## src/rtl/frame_sequencer.sv

```systemverilog
// Frame controller for the sprite pipeline: clears the back buffer, gates the
// sprite draw phase, and swaps front/back buffers on vsync once drawing settles.
module frame_sequencer #(
    parameter int FB_PIXELS     = 307200,
    parameter int SETTLE_CYCLES = 2
) (
    input  logic        clock,
    input  logic        reset,
    input  logic        frame_start,
    input  logic        frame_end,
    input  logic [3:0]  clear_color,
    input  logic        vsync,
    input  logic        sprite_queue_is_empty,
    input  logic        sprite0_busy,
    input  logic        sprite1_busy,
    output logic        fb_resetting,
    output logic [18:0] clr_wr1_addr,
    output logic [18:0] clr_wr2_addr,
    output logic [3:0]  clr_data,
    output logic        clr_en,
    output logic        draw_enable,
    output logic        fb_select,
    output logic        frame_done,
    output logic        busy
);

    localparam int          IDLE_W   = $clog2(SETTLE_CYCLES + 1);
    localparam logic [18:0] LAST_ODD = 19'(FB_PIXELS - 1);
    localparam logic [IDLE_W-1:0] SETTLE = IDLE_W'(SETTLE_CYCLES);

    typedef enum logic [1:0] {
        IDLE,
        CLEAR,
        DRAW,
        WAIT_VSYNC
    } state_t;

    state_t            state, state_next;
    logic [17:0]       k, k_next;
    logic              submitted, submitted_next;
    logic [IDLE_W-1:0] idle_cnt, idle_cnt_next;
    logic [3:0]        clr_data_next;
    logic              fb_select_next;
    logic              frame_done_next;
    logic              all_idle;
    logic [18:0]       odd_addr;

    assign all_idle = submitted && sprite_queue_is_empty && !sprite0_busy && !sprite1_busy;
    assign odd_addr = {k, 1'b1};

    // NOTE: every signal gets a default before the case so no path leaves it
    // unassigned; a missing default here would infer a latch.
    always_comb begin
        state_next      = state;
        k_next          = k;
        submitted_next  = submitted;
        idle_cnt_next   = idle_cnt;
        clr_data_next   = clr_data;
        fb_select_next  = fb_select;
        frame_done_next = 1'b0;

        case (state)
            IDLE: begin
                if (frame_start) begin
                    clr_data_next  = clear_color;
                    k_next         = '0;
                    submitted_next = 1'b0;
                    idle_cnt_next  = '0;
                    state_next     = CLEAR;
                end
            end
            CLEAR: begin
                if (frame_end) submitted_next = 1'b1;
                if (odd_addr == LAST_ODD) begin
                    k_next     = '0;
                    state_next = DRAW;
                end else begin
                    k_next = k + 18'd1;
                end
            end
            DRAW: begin
                if (frame_end) submitted_next = 1'b1;
                if (all_idle) begin
                    idle_cnt_next = idle_cnt + 1'b1;
                    if (idle_cnt_next == SETTLE) begin
                        idle_cnt_next = '0;
                        state_next    = WAIT_VSYNC;
                    end
                end else begin
                    idle_cnt_next = '0;
                end
            end
            WAIT_VSYNC: begin
                if (vsync) begin
                    fb_select_next  = !fb_select;
                    frame_done_next = 1'b1;
                    state_next      = IDLE;
                end
            end
            default: state_next = IDLE;
        endcase
    end

    // Outputs are registered from the next-state decode so they line up with
    // the state they describe.
    // NOTE: sequential state uses non-blocking assignments so every flop
    // samples pre-edge values regardless of statement order.
    always_ff @(posedge clock) begin
        if (reset) begin
            state        <= IDLE;
            k            <= '0;
            submitted    <= 1'b0;
            idle_cnt     <= '0;
            clr_data     <= '0;
            fb_select    <= 1'b0;
            frame_done   <= 1'b0;
            fb_resetting <= 1'b0;
            clr_en       <= 1'b0;
            clr_wr1_addr <= '0;
            clr_wr2_addr <= '0;
            draw_enable  <= 1'b0;
            busy         <= 1'b0;
        end else begin
            state        <= state_next;
            k            <= k_next;
            submitted    <= submitted_next;
            idle_cnt     <= idle_cnt_next;
            clr_data     <= clr_data_next;
            fb_select    <= fb_select_next;
            frame_done   <= frame_done_next;
            fb_resetting <= (state_next == CLEAR);
            clr_en       <= (state_next == CLEAR);
            clr_wr1_addr <= (state_next == CLEAR) ? {k_next, 1'b0} : 19'd0;
            clr_wr2_addr <= (state_next == CLEAR) ? {k_next, 1'b1} : 19'd0;
            draw_enable  <= (state_next == DRAW);
            busy         <= (state_next != IDLE);
        end
    end

endmodule
```

## config.mk

```make
export PLATFORM = asap7
export DESIGN_NAME = frame_sequencer
export DESIGN_NICKNAME = d
export VERILOG_FILES = /design/src/rtl/frame_sequencer.sv
export SDC_FILE = /design/constraint.sdc
export NUM_CORES = 1
export LEC_CHECK = 0
export ABC_AREA = 1
export BUFFER_PORTS_ARGS = -buffer_cell BUFx3_ASAP7_75t_R
export CELL_PAD_IN_SITES_DETAIL_PLACEMENT = 1
export CELL_PAD_IN_SITES_GLOBAL_PLACEMENT = 2
export CORE_AREA = 2.5 2.5 13 12.2
export CORNER = TC
export CTS_BUF_LIST = BUFx4_ASAP7_75t_R
export CTS_CLUSTER_DIAMETER = 20
export CTS_CLUSTER_SIZE = 14
export DETAILED_ROUTE_END_ITERATION = 7
export DIE_AREA = 0 0 15.5 14.7
export PLACE_DENSITY = 0.88
export SETUP_SLACK_MARGIN = 50.0
export SYNTH_ARGS = -nofsm -noshare
export SYNTH_HDL_FRONTEND = slang
export SYNTH_SLANG_ARGS = --single-unit
```

## constraint.sdc

```tcl
# times in ps, capacitances in fF
create_clock -name clock -period 960 [get_ports clock]
set_input_delay 48 -clock clock [delete_from_list [all_inputs] [get_ports clock]]
set_output_delay 48 -clock clock [all_outputs]
set_load 5 [all_outputs]
```

## asap7_excerpts/config.mk

```make
# Excerpt of asap7/config.mk
# A value set with ?= is a default, which the design's own settings replace.
export DONT_USE_CELLS          = *x1p*_ASAP7* *xp*_ASAP7*
export DONT_USE_CELLS          += SDF* ICG*
export IO_PLACER_H             ?= M4
export IO_PLACER_V             ?= M5
export MIN_ROUTING_LAYER       ?= M2
export MIN_CLK_ROUTING_LAYER   ?= M4
export MAX_ROUTING_LAYER       ?= M7
```

## asap7_excerpts/tech.lef

```lef
# Excerpt of asap7/lef/asap7_tech_1x_201209.lef
LAYER M1
  TYPE ROUTING ;
  DIRECTION VERTICAL ;
  PITCH 0.036 ;
  WIDTH 0.018 ;
END M1
LAYER M2
  TYPE ROUTING ;
  DIRECTION HORIZONTAL ;
  WIDTH 0.018 ;
  PITCH 0.045 0.036 ;
END M2
LAYER M3
  TYPE ROUTING ;
  DIRECTION VERTICAL ;
  PITCH 0.036 ;
  WIDTH 0.018 ;
END M3
LAYER M4
  TYPE ROUTING ;
  DIRECTION HORIZONTAL ;
  PITCH 0.048 ;
  WIDTH 0.024 ;
END M4
LAYER M5
  TYPE ROUTING ;
  DIRECTION VERTICAL ;
  PITCH 0.048 ;
  WIDTH 0.024 ;
END M5
LAYER M6
  TYPE ROUTING ;
  DIRECTION HORIZONTAL ;
  PITCH 0.064 ;
  WIDTH 0.032 ;
END M6
LAYER M7
  TYPE ROUTING ;
  DIRECTION VERTICAL ;
  PITCH 0.064 ;
  WIDTH 0.032 ;
  TYPE ROUTING ;
  DIRECTION VERTICAL ;
END M7
# Excerpt of asap7/lef/asap7sc7p5t_28_R_1x_220121a.lef
SITE asap7sc7p5t
  CLASS CORE ;
  SIZE 0.054 BY 0.270 ;
END asap7sc7p5t
```

## asap7_excerpts/setRC.tcl

```tcl
# Excerpt of asap7/setRC.tcl
# kohm/um and fF/um, for estimates until the routed wires are extracted.
set_layer_rc -layer M2 -resistance 4.62311E-02 -capacitance 1.84542E-01
set_layer_rc -layer M3 -resistance 3.63251E-02 -capacitance 1.53955E-01
set_layer_rc -layer M4 -resistance 2.03083E-02 -capacitance 1.89434E-01
set_layer_rc -layer M5 -resistance 1.93005E-02 -capacitance 1.71593E-01
set_layer_rc -layer M6 -resistance 1.18619E-02 -capacitance 1.76146E-01
set_layer_rc -layer M7 -resistance 1.25311E-02 -capacitance 1.47030E-01
set_wire_rc -signal -resistance 3.23151E-02 -capacitance 1.73323E-01
set_wire_rc -clock -resistance 5.13971E-02 -capacitance 1.44549E-01
```

## asap7_excerpts/cells.lib

```liberty
/* Excerpt of the cell library that the flow read, with its values unchanged. Cells: for some kinds
   of gate, the type with the most total area after synthesis of run 1. It also covers part of the
   worst setup path after synthesis of run 1. Some of that path's arcs have their delay table, in
   full. The other tables are samples, cut to their first index points. All files have the units and
   conditions of the first. Everything else is left out. */
/* asap7/lib/NLDM/asap7sc7p5t_INVBUF_RVT_TT_nldm_220122.lib.gz */
library (asap7sc7p5t_INVBUF_RVT_TT_nldm_211120) {
  delay_model : table_lookup;
  capacitive_load_unit (1,ff);
  leakage_power_unit : "1pW";
  time_unit : "1ps";
  voltage_unit : "1V";
  input_threshold_pct_fall : 50;
  input_threshold_pct_rise : 50;
  nom_temperature : 25;
  nom_voltage : 0.7;
  output_threshold_pct_fall : 50;
  output_threshold_pct_rise : 50;
  slew_lower_threshold_pct_fall : 10;
  slew_lower_threshold_pct_rise : 10;
  slew_upper_threshold_pct_fall : 90;
  slew_upper_threshold_pct_rise : 90;
  operating_conditions (PVT_0P7V_25C) {
    process : 1;
    temperature : 25;
    voltage : 0.7;
  }
  lu_table_template (delay_template_7x7_x1) {
    variable_1 : input_net_transition;
    variable_2 : total_output_net_capacitance;
  }
  cell (BUFx12f_ASAP7_75t_R) {
    area : 0.26244;
    pin (Y) {
      direction : output;
      function : "A";
      max_capacitance : 368.64;
      timing () {
        related_pin : "A";
        timing_sense : positive_unate;
        timing_type : combinational;
        cell_fall (delay_template_7x7_x1) {
          index_1 ("5, 10, 20, 40, 80, 160, 320");
          index_2 ("5.76, 11.52, 23.04, 46.08, 92.16, 184.32, 368.64");
          values ( \
            "16.2531, 18.6136, 22.5512, 29.5339, 42.7988, 68.9533, 121.104", \
            "18.1214, 20.4883, 24.4453, 31.4325, 44.7167, 70.8636, 122.995", \
            "21.6225, 23.9807, 27.9103, 34.9016, 48.1752, 74.3416, 126.496", \
            "27.5888, 30.0249, 34.0631, 41.1239, 54.4568, 80.5981, 132.747", \
            "35.7581, 38.3931, 42.6129, 49.87, 63.2443, 89.4197, 141.538", \
            "46.9161, 49.8208, 54.4359, 61.9201, 75.4442, 101.596, 153.748", \
            "62.2664, 65.6266, 70.7808, 78.7848, 92.6449, 118.666, 170.649" \
          );
        }
      }
    }
    pin (A) {
      direction : input;
      capacitance : 2.34288;
    }
  }
  cell (BUFx2_ASAP7_75t_R) {
    area : 0.0729;
    leakage_power () {
      value : 136.426;
    }
    pin (Y) {
      direction : output;
      function : "A";
      max_capacitance : 92.16;
    }
    pin (A) {
      direction : input;
      capacitance : 0.534279;
    }
  }
  cell (INVx1_ASAP7_75t_R) {
    area : 0.04374;
    leakage_power () {
      value : 51.1588;
    }
    pin (Y) {
      direction : output;
      function : "!A";
      max_capacitance : 46.08;
    }
    pin (A) {
      direction : input;
      capacitance : 0.619928;
    }
  }
}
/* asap7/lib/NLDM/asap7sc7p5t_SEQ_RVT_TT_nldm_220123.lib */
library (asap7sc7p5t_SEQ_RVT_TT_nldm_220123) {
  power_lut_template (passive_power_template_7x1) {
    variable_1 : input_transition_time;
  }
  cell (DFFHQNx1_ASAP7_75t_R) {
    area : 0.2916;
    leakage_power () {
      value : 229.737;
    }
    pin (QN) {
      direction : output;
      function : "IQN";
      max_capacitance : 46.08;
    }
    pin (CLK) {
      direction : input;
      capacitance : 0.474736;
      internal_power () {
        when : "(!D * !QN)";
        fall_power (passive_power_template_7x1) {
          index_1 ("5, 10");
          values ( \
            "0.573837, 0.570405" \
          );
        }
      }
    }
    pin (D) {
      direction : input;
      capacitance : 0.558822;
    }
    ff (IQN,IQNN) {
      clocked_on : "CLK";
      next_state : "!D";
    }
  }
}
/* asap7/lib/NLDM/asap7sc7p5t_SIMPLE_RVT_TT_nldm_211120.lib.gz */
library (asap7sc7p5t_SIMPLE_RVT_TT_nldm_211120) {
  lu_table_template (delay_template_7x7_x1) {
    variable_1 : input_net_transition;
    variable_2 : total_output_net_capacitance;
  }
  cell (NAND2x1_ASAP7_75t_R) {
    area : 0.08748;
    leakage_power () {
      value : 91.2355;
    }
    pin (Y) {
      direction : output;
      function : "(!A) + (!B)";
      max_capacitance : 46.08;
    }
    pin (A) {
      direction : input;
      capacitance : 0.990183;
    }
    pin (B) {
      direction : input;
      capacitance : 0.990331;
    }
  }
  cell (NAND2x2_ASAP7_75t_R) {
    area : 0.1458;
    pin (Y) {
      direction : output;
      function : "(!A) + (!B)";
      max_capacitance : 92.16;
      timing () {
        related_pin : "A";
        timing_sense : negative_unate;
        timing_type : combinational;
        cell_rise (delay_template_7x7_x1) {
          index_1 ("5, 10, 20, 40, 80, 160, 320");
          index_2 ("1.44, 2.88, 5.76, 11.52, 23.04, 46.08, 92.16");
          values ( \
            "10.308, 13.3441, 19.0595, 30.568, 53.4593, 99.1586, 190.513", \
            "12.0015, 14.9962, 20.89, 32.3737, 55.2773, 100.898, 192.259", \
            "15.6461, 18.69, 24.5359, 36.0475, 58.9927, 104.532, 195.885", \
            "21.1904, 25.2834, 32.0861, 43.7188, 66.3631, 112.205, 203.298", \
            "28.903, 34.6813, 43.8463, 58.3173, 81.7271, 126.992, 217.873", \
            "40.2223, 47.9293, 60.3941, 80.5302, 110.895, 157.637, 248.58", \
            "56.9282, 67.1518, 84.3181, 111.403, 153.341, 214.891, 310.729" \
          );
        }
      }
    }
    pin (A) {
      direction : input;
      capacitance : 1.92205;
    }
    pin (B) {
      direction : input;
      capacitance : 2.03952;
    }
  }
  cell (NOR2x1_ASAP7_75t_R) {
    area : 0.08748;
    leakage_power () {
      value : 82.0628;
    }
    pin (Y) {
      direction : output;
      function : "(!A * !B)";
      max_capacitance : 46.08;
    }
    pin (A) {
      direction : input;
      capacitance : 1.00136;
    }
    pin (B) {
      direction : input;
      capacitance : 1.01718;
    }
  }
}
```

; ---- The excerpt's cells in the synthesized netlist of run 1
[synth_cell_usage]
columns = cell, n, area_um2
row1 = DFFHQNx1, 50, 14.580
row2 = NOR2x1, 55, 4.811
row3 = INVx1, 58, 2.537
row4 = BUFx2, 25, 1.822
row5 = NAND2x1, 18, 1.575
row6 = NAND2x2, 4, 0.583
row7 = BUFx12f, 1, 0.262
row8 = types not in the excerpt (18), 95, 10.702
row9 = total, 306, 36.873

; ---- Cell delays on the worst setup path before layout of run 1
; No wires, ideal clock.
[synth_launch]
path_kind = register to register
launch_clk_at_ps = 0.0
[synth_path_arcs]
columns = cell, pins, edge_in_out, input_slew_ps, output_load_fF, arc_delay_ps
row1 = DFFHQNx1, CLK -> QN, rise -> rise, 0.0, 3.88, 62.6
row2 = NOR2x2, A -> Y, rise -> fall, 45.4, 4.14, 25.7
row3 = NAND2x2, A -> Y, fall -> rise, 27.1, 7.34, 30.4
row4 = NOR3x1, A -> Y, rise -> fall, 41.3, 5.82, 38.2
row5 = NAND2x2, B -> Y, fall -> rise, 51.0, 2.34, 23.0
row6 = OAI21x1, A2 -> Y, rise -> fall, 24.8, 2.04, 16.2
row7 = NAND2x2, B -> Y, fall -> rise, 26.9, 5.25, 24.2
row8 = NAND2x2, B -> Y, rise -> fall, 30.2, 11.42, 29.4
row9 = BUFx12f, A -> Y, fall -> fall, 41.6, 20.16, 33.4
row10 = NOR2x2, B -> Y, fall -> rise, 18.5, 0.56, 9.9
[synth_capture]
arrival_ps = 292.9
required_time_ps = 939.8
path_slack_ps = 646.9

==> impl_metrics.csv, run 1 <==
group,metric,value,unit
outcome,status,"finished, final reports clean",
worst_hold_path,hold_path_class,"in -> reg",
route,drtIter0Drc,21,
synthesis,synth_nets,318,
power,p_clk_share,27.3,%
grt,grt_overflow,0,
sta,final_hold_viol_count,0,
sta,setup_viol,0,
route,routedWlPerCell,1.70,um
sta,rsz0062_at_grt,"no",
synthesis,synth_top_area_share,39.5,%
sta,worstMarginPinSlew,164,ps
grt,grt_max_degree,23,
layout,drive_above_1_share,31.1,%
power,p_leak,39.1,nW
route,wl_m2,289,um
power,switchingPower,29.5,uW
clocking,path_clk_slew,27,ps
job,drv_cap,0,
synthesis,syn_inst,306,
layout,nFillCells,646,
sta,maxSlewHeadroom,48.7,%
synthesis,syn_area_per_cell,0.121,um2
layout,mostFrequentLayoutCells,"INVx1 (58), BUFx3 (58), NOR2x1 (55)",
floorplan,core_area,98.5,um2
power,p_comb_share,13.7,%
synthesis,synth_cell_types,25,
critical_path,setup.worst_path.start,"k[0]",
power,switching_share,27.4,%
critical_path,crit_fanout,19,
floorplan,start_util,37.4,%
placed_design,io_buffers,58,
clocking,cts_resized,0,
sta,clock.fmax,2610,MHz
power,power_frac_seq,59.0,%
clocking,postCtsHoldBufs,0,
power,peakVddDrop,0.742,mV
synthesis,synth-seq-cells,50,
route,wl,704,um
floorplan,io_pins,60,
synthesis,yosys.area.top_type,"DFFHQNx1",
floorplan,fp-row-count,35,
critical_path,crit_arrival,435,ps
clocking,postCtsSetupRepairBufs,0,
grt,first_global_vias,2320,
route,wl_m3,293,um
sta,maxSlewViolCount,0,
synthesis,synth_area_leaders,"DFFHQNx1 (40%), NOR2x1 (13%), INVx1 (6.9%)",
critical_path,crit_path_start_kind,"register",
critical_path,cp-end-kind,"register",
sta,post-route-min-period,383,ps
sta,tns,0,ps
clocking,root_buffer,"BUFx4",
route,drt_pass1_iterations,3,
route,drtAntennaViolNets,0,
critical_path,r2r-start,"k[0]",
route,drc,0,
worst_hold_path,hp-start,"vsync",
power,power_density,2530,nW/um2
sta,fin_skew,3.90,ps
layout,antenna_cells,0,
synthesis,yosys_warnings,1,
sta,min_period_over_period,39.9,%
clocking,ctsHtreeMaxLevel,2,
critical_path,required,1012,ps
synthesis,syn-cell-area,36.9,um2
route,top_layer,"M5",
floorplan,die_w,15.5,um
critical_path,critPathKind,"reg -> reg",
route,routed_via_density,5.48,
power,finalPower,108,uW
grt,track_usage,3.93,%
clocking,cts_tree,"built",
clocking,cts.sinks,50,
clocking,cts_max_path_buffers,2,
floorplan,fp.dieArea,228,um2
floorplan,die_h,14.7,um
grt,grt_pass1_wl,1160,um
layout,syn_to_final_growth,15.1,%
synthesis,yosysSeqAreaShare,39.5,%
power,intPower,78.1,uW
clocking,clk_latency,58,ps
placed_design,dp_hpwl,581,um
clocking,cts_buffers,5,
placed_design,gp_congestion,0.527,
layout,final_nets,356,
route,vias,2267,
route,wl_m4,92,um
[cell families after synthesis]
family | synth area share (%)
xor gates and xnor gates | 2.17
DFF | 39.5
buffers and inverters | 13.0
AOI/OAI and AO/OA | 14.2
other | 0.119
and+or+nand+nor | 31.0
[area by class of cell]
type	instances	area (um2)	share of cell area [%]
sequential	50	14.6	34.3
timing repair buffer	58	5.07	12.0
multi-input combinational	169	17.5	41.1
tie	1	0.0437	0.103
clock inverter	2	0.131	0.309
tap	70	2.04	4.81
inverter	59	2.61	6.15
clock buffer	5	0.510	1.20
[stage by stage]
stage          worst slack (ps)  area, um2  hold WS (ps)  std cells  util [%]
6_report                    577       42.5          4.65        414      43.1
5_1_grt                     555       42.5          1.53        414      43.1
4_1_cts                     576       42.5          3.16        414      43.1
3_5_place_dp                582       41.8          54.0        407      42.5
3_3_place_gp                590       41.8          54.3        407      42.5
2_1_floorplan               647       36.9          47.4        306         -
[critical path: stages (launching register included)]
cell      delay, ps
DFFHQNx1         71
NOR2x2           26
NAND2x2          23
NOR2x2           22
NAND2x1          17
OAI21x1          58
AOI21x1          35
NAND2x2          85
NOR2x1           32
[power groups by stage]
| stage | sequential, mW | combinational [mW] | clock (mW) |
|---|---|---|---|
| 2_1_floorplan | 0.0660 | 0.0122 | 0 |
| 3_3_place_gp | 0.0661 | 0.0149 | 0 |
| 3_5_place_dp | 0.0661 | 0.0150 | 0 |
| 4_1_cts | 0.0634 | 0.0150 | 0.0303 |
| 5_1_grt | 0.0635 | 0.0157 | 0.0321 |
| 6_report | 0.0634 | 0.0148 | 0.0294 |
[cell usage after synthesis]
library cell and count:
BUFx3 1, OA211x2 1, OAI21x1 9, XOR2x2 5, AND2x2 10, BUFx2 25, BUFx12f 1, NOR3x1 4
DFFHQNx1 50, AOI22x1 5, AND3x1 7, AOI21x1 10, INVx3 1, OR4x1 1, OA21x2 10, INVx1 58
AO21x1 13, OR3x1 2, TIELOx1 1, NOR2x1 55, NAND2x2 4, AND4x1 3, NAND2x1 18, NOR2x2 11
NAND3x1 1
[registers in the layout, summed over array words and instances (netlist names), 2 cells and up]
name	flops
state	2
idle_cnt	2
k	18
clr_wr2_addr	19
clr_data	4
[routing by layer]
metal  vias to the layer above  track usage (%)
M7                           -                0
M6                           0                0
M5                           0             1.17
M4                          31             3.05
M3                          99             7.18
M2                        1157             7.91
M1                         980                -
[worst paths after layout]
| path | endpoint | slack [ps] | depth (start not counted) |
|---|---|---|---|
| hold / removal | frame_done | 5 | 2 |
| setup reg to reg | clr_wr2_addr[6] | 577 | 8 |
| setup / recovery | clr_wr2_addr[6] | 577 | 8 |
| hold reg to reg | idle_cnt[1] | 54 | 1 |
Power figures use the tool's default switching activity.
==> run 2, diff against run 1 <==
--- a/config.mk
+++ b/config.mk
@@ -9,14 +9,14 @@
 export BUFFER_PORTS_ARGS = -buffer_cell BUFx3_ASAP7_75t_R
 export CELL_PAD_IN_SITES_DETAIL_PLACEMENT = 1
 export CELL_PAD_IN_SITES_GLOBAL_PLACEMENT = 2
-export CORE_AREA = 2.5 2.5 13 12.2
+export CORE_AREA = 2.5 2.5 14 13
 export CORNER = TC
 export CTS_BUF_LIST = BUFx4_ASAP7_75t_R
 export CTS_CLUSTER_DIAMETER = 20
 export CTS_CLUSTER_SIZE = 14
 export DETAILED_ROUTE_END_ITERATION = 7
-export DIE_AREA = 0 0 15.5 14.7
-export PLACE_DENSITY = 0.88
+export DIE_AREA = 0 0 16.5 15.5
+export PLACE_DENSITY = 0.79
 export SETUP_SLACK_MARGIN = 50.0
 export SYNTH_ARGS = -nofsm -noshare
 export SYNTH_HDL_FRONTEND = slang
==> constraint.sdc (replaced) <==
# times in ps, capacitances in fF
create_clock -name clock -period 310 [get_ports clock]
set_input_delay 15.5 -clock clock [delete_from_list [all_inputs] [get_ports clock]]
set_output_delay 15.5 -clock clock [all_outputs]
set_load 5 [all_outputs]
==> run 2 against run 1 <==
  * Sequential cell count did not move
  * Die area increased by 12%
  * First-iteration DRC count grew 4.8%
  * Cell count grew 12%
  * Final area rose by 13%
  * Via count increased by 10%
  * Worst setup slack worse by 540 ps
  * Sequential power increased to 3.1 times the previous value
  * Utilization decreased by 2.4 points
  * Fmax grew 42%
  * Largest power group unchanged
  * Highest routed layer unchanged
==> impl_metrics.csv, run 2 (synthesis gave the netlist of run 1 again) <==
group,metric,value,unit
sta,fin_skew,5.22,ps
layout,drive_above_1_share,42.9,%
floorplan,die_h,15.5,um
sta,final_hold_viol_count,0,
sta,setup_viol,0,
placed_design,io_buffers,58,
floorplan,core_area,117,um2
clocking,path_clk_slew,32,ps
clocking,ctsHtreeMaxLevel,2,
placed_design,dp_hpwl,606,um
power,power_density,7430,nW/um2
critical_path,critPathKind,"reg -> reg",
grt,grt_pass1_wl,1260,um
clocking,cts_buffers,5,
critical_path,setup.worst_path.start,"k[0]",
critical_path,r2r-start,"k[0]",
sta,post-route-min-period,269,ps
floorplan,fp.dieArea,256,um2
power,peakVddDrop,2.07,mV
placed_design,gp_congestion,0.544,
floorplan,fp-row-count,38,
route,drc,0,
layout,final_nets,400,
worst_hold_path,hp-start,"vsync",
layout,final_common_cell,"BUFx3",
layout,nFillCells,742,
power,intPower,253,uW
floorplan,die_w,16.5,um
outcome,status,"finished, final reports clean",
sta,tns,0,ps
power,switching_share,28.9,%
route,drtAntennaViolNets,0,
grt,grt_overflow,0,
power,p_comb_share,16.6,%
job,drv_cap,0,
grt,first_global_vias,2457,
worst_hold_path,hold_path_class,"in -> reg",
sta,min_period_over_period,86.8,%
power,p_leak,47.3,nW
layout,antenna_cells,0,
route,routed_via_density,5.36,
grt,grt_max_degree,23,
placed_design,pre_cts_slack,9.75,ps
power,p_clk_share,28.4,%
critical_path,crit_arrival,317,ps
power,finalPower,355,uW
layout,reg_top3,"clr_wr2_addr x19, k x18, clr_data x4",
route,drt_pass1_iterations,2,
layout,mostFrequentLayoutCells,"BUFx3 (84), INVx1 (56), DFFHQNx1 (50)",
floorplan,io_pins,60,
critical_path,required,358,ps
route,routedWlPerCell,1.70,um
power,switchingPower,103,uW
clocking,cts_tree,"built",
critical_path,crit_fanout,9,
layout,syn_to_final_growth,29.6,%
floorplan,start_util,31.4,%
clocking,cts.sinks,50,
clocking,clk_latency,61,ps
grt,track_usage,3.82,%
route,vias,2494,
sta,clock.fmax,3720,MHz
layout,top_register,"clr_wr2_addr",
sta,rsz0062_at_grt,"yes",
power,power_frac_seq,55.1,%
clocking,cts_max_path_buffers,2,
sta,maxSlewHeadroom,71.9,%
layout,largest_reg_flops,19,
route,wl,789,um
critical_path,cp-end-kind,"register",
sta,setup_ws,40.9,ps
sta,maxSlewViolCount,0,
layout,final_cells,465,
placed_design,dp_cells,421,
clocking,root_buffer,"BUFx4",
critical_path,crit_path_start_kind,"register",
sta,worstMarginPinSlew,90.0,ps
route,drtIter0Drc,22,
## run 2: changes by cell type in the layout (fill, tap and decap cells not counted), sizes merged
| cell | previous run | this run |
|---|---|---|
| BUF | 63 | 107 |
| INV | 61 | 62 |
## run 2: area by class of cell
class	instances	area, um2	area share, %
Multi-Input combinational cell	169	18.4	38.4
Sequential cell	50	14.6	30.5
Timing Repair Buffer	102	9.14	19.1
Inverter	59	2.68	5.61
Tap cell	76	2.22	4.64
Clock buffer	5	0.510	1.07
Clock inverter	3	0.248	0.519
Tie cell	1	0.0437	0.0915
## run 2: final timing paths
kind	endpoint	slack, ps	depth (start not counted)
worst min-delay path	frame_done	2	4
worst min register to register	idle_cnt[1]	54	1
worst max-delay path	clr_wr2_addr[10]	41	9
worst max register to register	clr_wr2_addr[10]	41	9
## run 2: layer usage
| layer | routed length (um) | up-vias | GRT usage, % |
|---|---|---|---|
| M1 | - | 1067 | - |
| M2 | 315 | 1296 | 8.14 |
| M3 | 358 | 98 | 7.13 |
| M4 | 89 | 33 | 2.32 |
| M5 | 25 | 0 | 1.14 |
| M6 | 0 | 0 | 0 |
| M7 | 0 | - | 0 |
## run 2: through the flow
stage               utilization [%]  instance area, um2  hold slack, ps
floorplan                         -                37.2            14.0
global placement               36.8                43.2            36.8
detailed placement             36.8                43.2            36.8
CTS                            40.0                47.0           0.339
global route                   40.7                47.8            2.53
finish                         40.7                47.8            2.13
## run 2: worst max-delay path, cell delays in order, from the launching register on
cell,delay (ps)
DFFHQNx1,68
NOR2x2,19
NAND2x2,24
NOR2x2,18
NAND2x2,16
OAI21x1,16
AOI21x1,25
NAND2x2,23
BUFx12f,26
NOR2x2,12
## run 2: repair_timing
item	in CTS	in global routing
cloned	1	0
pin swaps	11	9
setup endpoints to repair	34	33
resized for setup	16	2
hold buffers	13	0
setup buffers	14	8
endpoints found under the hold margin	16	0
## run 2: power groups by stage
| stage | Sequential [mW] | Combinational (mW) | Clock [mW] |
|---|---|---|---|
| global route | 0.196 | 0.0617 | 0.108 |
| CTS | 0.196 | 0.0583 | 0.104 |
| finish | 0.196 | 0.0588 | 0.101 |
| global placement | 0.204 | 0.0509 | 0 |
| floorplan | 0.204 | 0.0385 | 0 |
| detailed placement | 0.205 | 0.0510 | 0 |
